===== src/rtl/bike_pkg.sv =====
// Shared constants for the bike computer: display width, clock, wheel geometry
// and the one-hot FSM encoding that control also uses.
package bike_pkg;

  localparam int SPEED_WIDTH = 7;
  localparam int CLK_HZ      = 1000;
  localparam int CIRC_MM     = 2130;
  // km/h * cycles: circumference (mm) * 3.6 * CLK_HZ / 1000
  localparam int NUM         = CIRC_MM * 36 * CLK_HZ / 10000;
  localparam int NUM_W       = $clog2(NUM + 1);

  typedef enum logic [2:0] {
    ST_IDLE = 3'b001,
    ST_DIV  = 3'b010,
    ST_DONE = 3'b100
  } state_t;

endpackage


===== src/rtl/seq_divider.sv =====
// Unsigned restoring divider, one quotient bit per cycle. A load pulse starts
// NUM_W steps; done is high during the cycle whose edge performs the last step.
module seq_divider #(
  parameter int NUM_W = 13,
  parameter int PER_W = 16
) (
  input  logic             clock,
  input  logic             reset,
  input  logic             load,
  input  logic [NUM_W-1:0] dividend,
  input  logic [PER_W-1:0] divisor,
  output logic [NUM_W-1:0] quotient,
  output logic             done
);

  localparam int STEP_W = $clog2(NUM_W + 1);
  localparam logic [STEP_W-1:0] STEPS = STEP_W'(NUM_W);

  logic [PER_W:0]      r_rem;
  logic [NUM_W-1:0]    r_quo;
  logic [PER_W-1:0]    r_div;
  logic [STEP_W-1:0]   r_left;

  logic [PER_W:0]      w_rem_sh;
  logic                w_ge;
  logic [PER_W:0]      w_rem_nx;

  // Dividend bits enter the remainder MSB-first from the top of the quotient
  // register while quotient bits fill in from the bottom.
  assign w_rem_sh = {r_rem[PER_W-1:0], r_quo[NUM_W-1]};
  // A bit shifted out of the remainder means it already exceeds the divisor;
  // the modular subtraction below is still exact in that case.
  assign w_ge     = r_rem[PER_W] || (w_rem_sh >= {1'b0, r_div});
  assign w_rem_nx = w_ge ? (w_rem_sh - {1'b0, r_div}) : w_rem_sh;

  assign quotient = r_quo;
  assign done     = (r_left == STEP_W'(1));

  always_ff @(posedge clock) begin
    if (reset) begin
      r_rem  <= '0;
      r_quo  <= '0;
      r_div  <= '0;
      r_left <= '0;
    end else if (load) begin
      r_rem  <= '0;
      r_quo  <= dividend;
      r_div  <= divisor;
      r_left <= STEPS;
    end else if (r_left != '0) begin
      r_rem  <= w_rem_nx;
      r_quo  <= {r_quo[NUM_W-2:0], w_ge};
      r_left <= r_left - STEP_W'(1);
    end
  end

endmodule


===== src/rtl/speed_calc.sv =====
// Wheel-sensor conditioning, period measurement and on-demand km/h calculation
// feeding the control block.
module speed_calc #(
  parameter int SPEED_WIDTH = bike_pkg::SPEED_WIDTH,
  parameter int CLK_HZ      = bike_pkg::CLK_HZ,
  parameter int CIRC_MM     = bike_pkg::CIRC_MM,
  parameter int NUM         = CIRC_MM * 36 * CLK_HZ / 10000,
  parameter int NUM_W       = bike_pkg::NUM_W,
  parameter int PER_W       = 16,
  parameter int MIN_PERIOD  = 50,
  parameter int STOP_CYCLES = 3000,
  parameter int SPEED_MAX   = 99
) (
  input  logic                   clock,
  input  logic                   reset,
  input  logic                   wheel_in,
  input  logic                   start,
  output logic [SPEED_WIDTH-1:0] speed,
  output logic                   valid,
  output logic                   busy,
  output logic                   wheel_tick
);

  localparam logic [PER_W-1:0]       MIN_P   = PER_W'(MIN_PERIOD);
  localparam logic [PER_W-1:0]       STOP_P  = PER_W'(STOP_CYCLES);
  localparam logic [PER_W-1:0]       CNT_MAX = '1;
  localparam logic [NUM_W-1:0]       NUM_V   = NUM_W'(NUM);
  localparam logic [NUM_W-1:0]       SMAX_Q  = NUM_W'(SPEED_MAX);
  localparam logic [SPEED_WIDTH-1:0] SMAX_S  = SPEED_WIDTH'(SPEED_MAX);

  logic               r_sync1;
  logic               r_sync2;
  logic               r_sync3;
  logic [PER_W-1:0]   r_cnt;
  logic [PER_W-1:0]   r_period;
  logic               r_have_period;
  logic               r_first_seen;
  bike_pkg::state_t   r_state;
  logic               r_zero;

  logic               w_rise;
  logic               w_accept;
  logic [PER_W-1:0]   w_div;
  logic               w_load;
  logic               w_div_done;
  logic [NUM_W-1:0]   w_quo;

  assign w_rise   = r_sync2 & ~r_sync3;
  // Lockout only applies once a period exists, so the very first edges after
  // a stop are never lost to a stale counter value.
  assign w_accept = w_rise && ((r_cnt >= MIN_P) || !r_have_period);
  // A long gap since the last edge lowers the reading while decelerating.
  assign w_div    = (r_period > r_cnt) ? r_period : r_cnt;
  assign w_load   = (r_state == bike_pkg::ST_IDLE) && start && r_have_period;

  always_ff @(posedge clock) begin
    if (reset) begin
      r_sync1       <= 1'b0;
      r_sync2       <= 1'b0;
      r_sync3       <= 1'b0;
      r_cnt         <= '0;
      r_period      <= '0;
      r_have_period <= 1'b0;
      r_first_seen  <= 1'b0;
      wheel_tick    <= 1'b0;
    end else begin
      r_sync1    <= wheel_in;
      r_sync2    <= r_sync1;
      r_sync3    <= r_sync2;
      wheel_tick <= w_accept;
      if (w_accept) begin
        r_period <= r_cnt;
        r_cnt    <= PER_W'(1);
        if (r_first_seen) r_have_period <= 1'b1;
        else              r_first_seen  <= 1'b1;
      end else begin
        if (r_cnt != CNT_MAX) r_cnt <= r_cnt + PER_W'(1);
        if (r_cnt == STOP_P) begin
          r_have_period <= 1'b0;
          r_first_seen  <= 1'b0;
        end
      end
    end
  end

  seq_divider #(
    .NUM_W (NUM_W),
    .PER_W (PER_W)
  ) u_div (
    .clock    (clock),
    .reset    (reset),
    .load     (w_load),
    .dividend (NUM_V),
    .divisor  (w_div),
    .quotient (w_quo),
    .done     (w_div_done)
  );

  always_ff @(posedge clock) begin
    if (reset) begin
      r_state <= bike_pkg::ST_IDLE;
      r_zero  <= 1'b0;
      speed   <= '0;
      valid   <= 1'b0;
      busy    <= 1'b0;
    end else begin
      valid <= 1'b0;
      case (r_state)
        bike_pkg::ST_IDLE: begin
          if (start) begin
            busy    <= 1'b1;
            r_zero  <= !r_have_period;
            r_state <= r_have_period ? bike_pkg::ST_DIV : bike_pkg::ST_DONE;
          end
        end
        bike_pkg::ST_DIV: begin
          if (w_div_done) r_state <= bike_pkg::ST_DONE;
        end
        bike_pkg::ST_DONE: begin
          // Clamp on the full quotient so large values never wrap on truncation.
          speed   <= r_zero ? '0 :
                     ((w_quo > SMAX_Q) ? SMAX_S : w_quo[SPEED_WIDTH-1:0]);
          valid   <= 1'b1;
          busy    <= 1'b0;
          r_state <= bike_pkg::ST_IDLE;
        end
        default: begin
          busy    <= 1'b0;
          r_state <= bike_pkg::ST_IDLE;
        end
      endcase
    end
  end

endmodule


===== config.mk =====
export PLATFORM = asap7
export DESIGN_NAME = speed_calc
export DESIGN_NICKNAME = d
export VERILOG_FILES = /design/src/rtl/bike_pkg.sv /design/src/rtl/seq_divider.sv /design/src/rtl/speed_calc.sv
export SDC_FILE = /design/constraint.sdc
export NUM_CORES = 1
export LEC_CHECK = 0
export ABC_AREA = 0
export BUFFER_PORTS_ARGS = -buffer_cell BUFx2_ASAP7_75t_R
export CAP_MARGIN = 20
export CELL_PAD_IN_SITES_DETAIL_PLACEMENT = 1
export CELL_PAD_IN_SITES_GLOBAL_PLACEMENT = 2
export CORE_UTILIZATION = 46
export CORNER = TC
export DETAILED_ROUTE_END_ITERATION = 16
export PLACE_DENSITY = 0.93
export SYNTH_ARGS = -nofsm -noshare
export SYNTH_HDL_FRONTEND = slang
export SYNTH_SLANG_ARGS = --single-unit

===== constraint.sdc =====
# times in ps, capacitances in fF
create_clock -name clock -period 945 [get_ports clock]
set_input_delay 94.5 -clock clock [delete_from_list [all_inputs] [get_ports clock]]
set_output_delay 94.5 -clock clock [all_outputs]
set_load 2 [all_outputs]

==> results.tsv <==
stage	metric	value	unit
outcome	status	finished clean	
sta	finalHoldViolations	0	
cells_and_area	diodes	0	
route	wl_per_cell	2.189	um
setup_path	required	1010	ps
sta	tightest_slew	252.3	ps
sta	post-route-period-util	52.38	%
logic_synthesis	ys_types	43	
logic_synthesis	yosysSeqAreaShare	33.39	%
clock_network	post_cts.repair.setup_buffers	0	
floorplan	core	185.9	um2
placed_design	dpl_cell_area	88.50	um2
sta	layout_setup_ws	450.0	ps
floorplan	initial_core_util	47.45	%
route	drc_errors	0	
floorplan	dieArea	251.1	um2
power_and_ir_drop	peakVddDrop	1856	uV
clock_network	path_clk_slew	32	ps
worst_hold_path	hold_class	input port to flop	
route	wl_m2	725	um
cells_and_area	syn_to_final_growth	2.430	%
clock_network	cts_num_sinks	101	
setup_path	ff2ff_path_depth	11	
route	wl	1.690	mm
placed_design	dp_slack	455.9	ps
sta	clock.fmax	2020	MHz
logic_synthesis	ys_ff_latch	101	
power_and_ir_drop	p_leak	84.03	nW
cells_and_area	num-fill-cells	1219	
clock_network	holdBufCountCts	0	
logic_synthesis	synthXorXnorAreaFrac	8.314	%
clock_network	h-tree-depth	3	
placed_design	dpl.hpwl	1.211	mm
cells_and_area	drive_above_1_share	30.95	%
logic_synthesis	post_synth.cell_area_avg	0.1288	um2
clock_network	cts_resized	0	
logic_synthesis	synth_comb_area_leader	compound AO/OA/AOI/OAI gates	
route	drt-initial-drc-count	148	
job	cap_violations	0	
sta	finalSetupViolations	0	
setup_path	end_kind	flop	
global_route	grt_pass1_vias	5677	
setup_path	worst-setup-path-type	flop to flop	
floorplan	ios	14	
sta	rsz0062_at_grt	false	
setup_path	crit_path_start_kind	flop	
sta	slew_headroom	21.15	%
logic_synthesis	syn_nets	690	
global_route	gr-total-overflow	0	
logic_synthesis	synth-warning-count	1	
global_route	track_usage	8.305	%
worst_hold_path	hold_depth	2	
clock_network	clockRootBuffer	BUFx4	
clock_network	clock_latency	68	ps
power_and_ir_drop	p_per_area	5181	nW/um2
clock_network	cts_tree	built	
sta	report.final.slew_viol_count	0	
logic_synthesis	synthSimpleGateAreaFrac	23.12	%
cells_and_area	design_area	90.35	um2
logic_synthesis	synth_area	88.21	um2
placed_design	place_congestion	0.5732	
placed_design	portBuffers	13	
global_route	grt_start_max_net_pins	36	
route	num_vias	5838	
route	firstDrtPassIters	4	
global_route	grt_pass1_wl	2.728	mm
logic_synthesis	synth_compound_area_share	25.67	%
setup_path	worstPathArrival	560	ps
clock_network	cts_buffer_depth	2	
logic_synthesis	syn_inst	685	
route	routed-wl-m3	863	um
floorplan	num_rows	50	
floorplan	die_x	15.85	um
sta	skew	5.387	ps
sta	fin_crit	495.0	ps
floorplan	die_h	15.85	um
setup_path	crit_fanout	22	
sta	totalNegativeSetupSlack	0	ps
route	routed-wl-m4	77	um
cells_and_area	fin_util	48.60	%
route	drt-vias-per-instance	7.562	
clock_network	cts_made_buffers	9	
route	antenna_left	0	
cells_and_area	nNetsFinal	672	
logic_synthesis	synth-adder-area-share	2.017	%
-- Yosys cell counts (all sizes together) --
library cell    n  area share, %
INV            67            3.3
NAND3           2           0.36
NOR2           23            2.3
OAI22          20            3.3
AND3           44            4.4
BUF            43            4.1
AO32            3           0.40
AND5            2           0.26
FA              1           0.23
XNOR2          42            7.8
OA31            4           0.99
OR3            18            1.8
NAND2          54            5.4
OA21           19            2.2
OAI21          10            1.3
OR4            10            1.2
DFFHQN        101             33
NOR3            2           0.36
OR2            11            1.1
AO22            4           0.60
OR5             2           0.26
AND2           44            4.6
AOI211          5           0.99
AOI22           3           0.50
OA22            1           0.17
OA221           1           0.26
OA211          42            5.6
AND4           10            1.2
XOR2            3           0.55
AO21           52            5.2
MAJ            12            1.8
AO221           7            1.2
AOI21          23            3.0
-- state kept, by name, indices dropped and copies added (netlist names), 3 cells and up --
register / cells
u_div.r_div: 16
r_period: 16
r_state: 3
speed: 7
u_div.r_rem: 17
r_cnt: 16
u_div.quotient: 13
u_div.r_left: 4
-- critical path, cell delays in order, from the launching register on --
cell and delay [ps]:
DFFHQNx1 67, INVx1 22, AND2x2 25, FAx1 26, MAJx2 37, MAJx2 31, AO21x1 30, AO221x2 47
OAI22x1 95, OR2x2 52, XNOR2x2 35, AO21x1 20
-- routing by layer --
metal | up-vias | global-route usage [%] | part of all wire [%]
M7 | - | 0 | 0
M5 | 0 | 1.520 | 1.4
M4 | 23 | 1.638 | 4.6
M2 | 3327 | 19.49 | 43
M1 | 2323 | - | -
M3 | 165 | 17.42 | 51
M6 | 0 | 0 | 0
-- through the flow --
step / std cells / total power, mW / hold slack [ps]
global route: 772 / 0.4839 / 34.74
detailed placement: 756 / 0.4027 / 50.18
finish: 772 / 0.4681 / 40.55
floorplan: 685 / 0.3891 / 48.86
CTS: 772 / 0.4693 / 38.60
global placement: 756 / 0.3988 / 50.42
-- report_power, final --
part           switching (mW)  internal, mW  leakage [nW]  total (mW)
logic                   0.118         0.114          59.8       0.232
clock network          0.0460        0.0238          1.94      0.0698
registers              0.0170         0.149          22.3       0.167
-- path summary, 6_finish.rpt --
path	to	startpoint	slack, ps
setup / recovery	u_div.r_rem[5]$_SDFFE_PP0P_	u_div.r_div[0]$_SDFFE_PP0P_	450
hold / removal	r_sync1$_SDFF_PP0_	wheel_in	41
setup reg to reg	u_div.r_rem[5]$_SDFFE_PP0P_	u_div.r_div[0]$_SDFFE_PP0P_	450
hold reg to reg	r_sync2$_SDFF_PP0_	r_sync1$_SDFF_PP0_	49
-- kinds of logic after synthesis --
family | count (synthesis)
AO/OA/AOI/OAI | 194
flip-flops | 101
AND/OR/NAND/NOR | 222
XOR/XNOR | 45
adder cells (fa/ha/maj) | 13
buffers and inverters | 110
-- final cells by class --
cell class	count	area, um2	area share, %
multi-input cells	474	52.15	57.72
repair buffers	14	1.035	1.146
clock inverters	5	0.7436	0.8230
inverters	67	2.945	3.260
flip-flops and latches	101	29.45	32.60
well taps	100	2.916	3.227
clock buffers	11	1.108	1.226
-- placed cells by master, fill, tap and decap left out, types with 2 or more instances in the layout --
master,count
AO21x1,51
OR4x2,2
OAI22x1,20
OR5x1,2
NAND2x1,54
BUFx4,9
OR3x1,17
AO22x1,4
AND2x2,41
AND3x1,44
AOI21x1,23
AND4x1,10
OA31x2,4
NOR2x1,22
AO32x1,3
AND5x1,2
AOI211x1,5
XNOR2x1,8
OA21x2,19
NAND3x1,2
OAI21x1,10
MAJx2,12
AOI22x1,3
INVx1,66
XNOR2x2,34
XOR2x2,3
NOR3x1,2
OR4x1,8
DFFHQNx1,101
OA211x2,42
BUFx2,14
INVx5,2
AND2x4,3
OR2x2,11
AO221x1,6
Power figures use the tool's default switching activity.
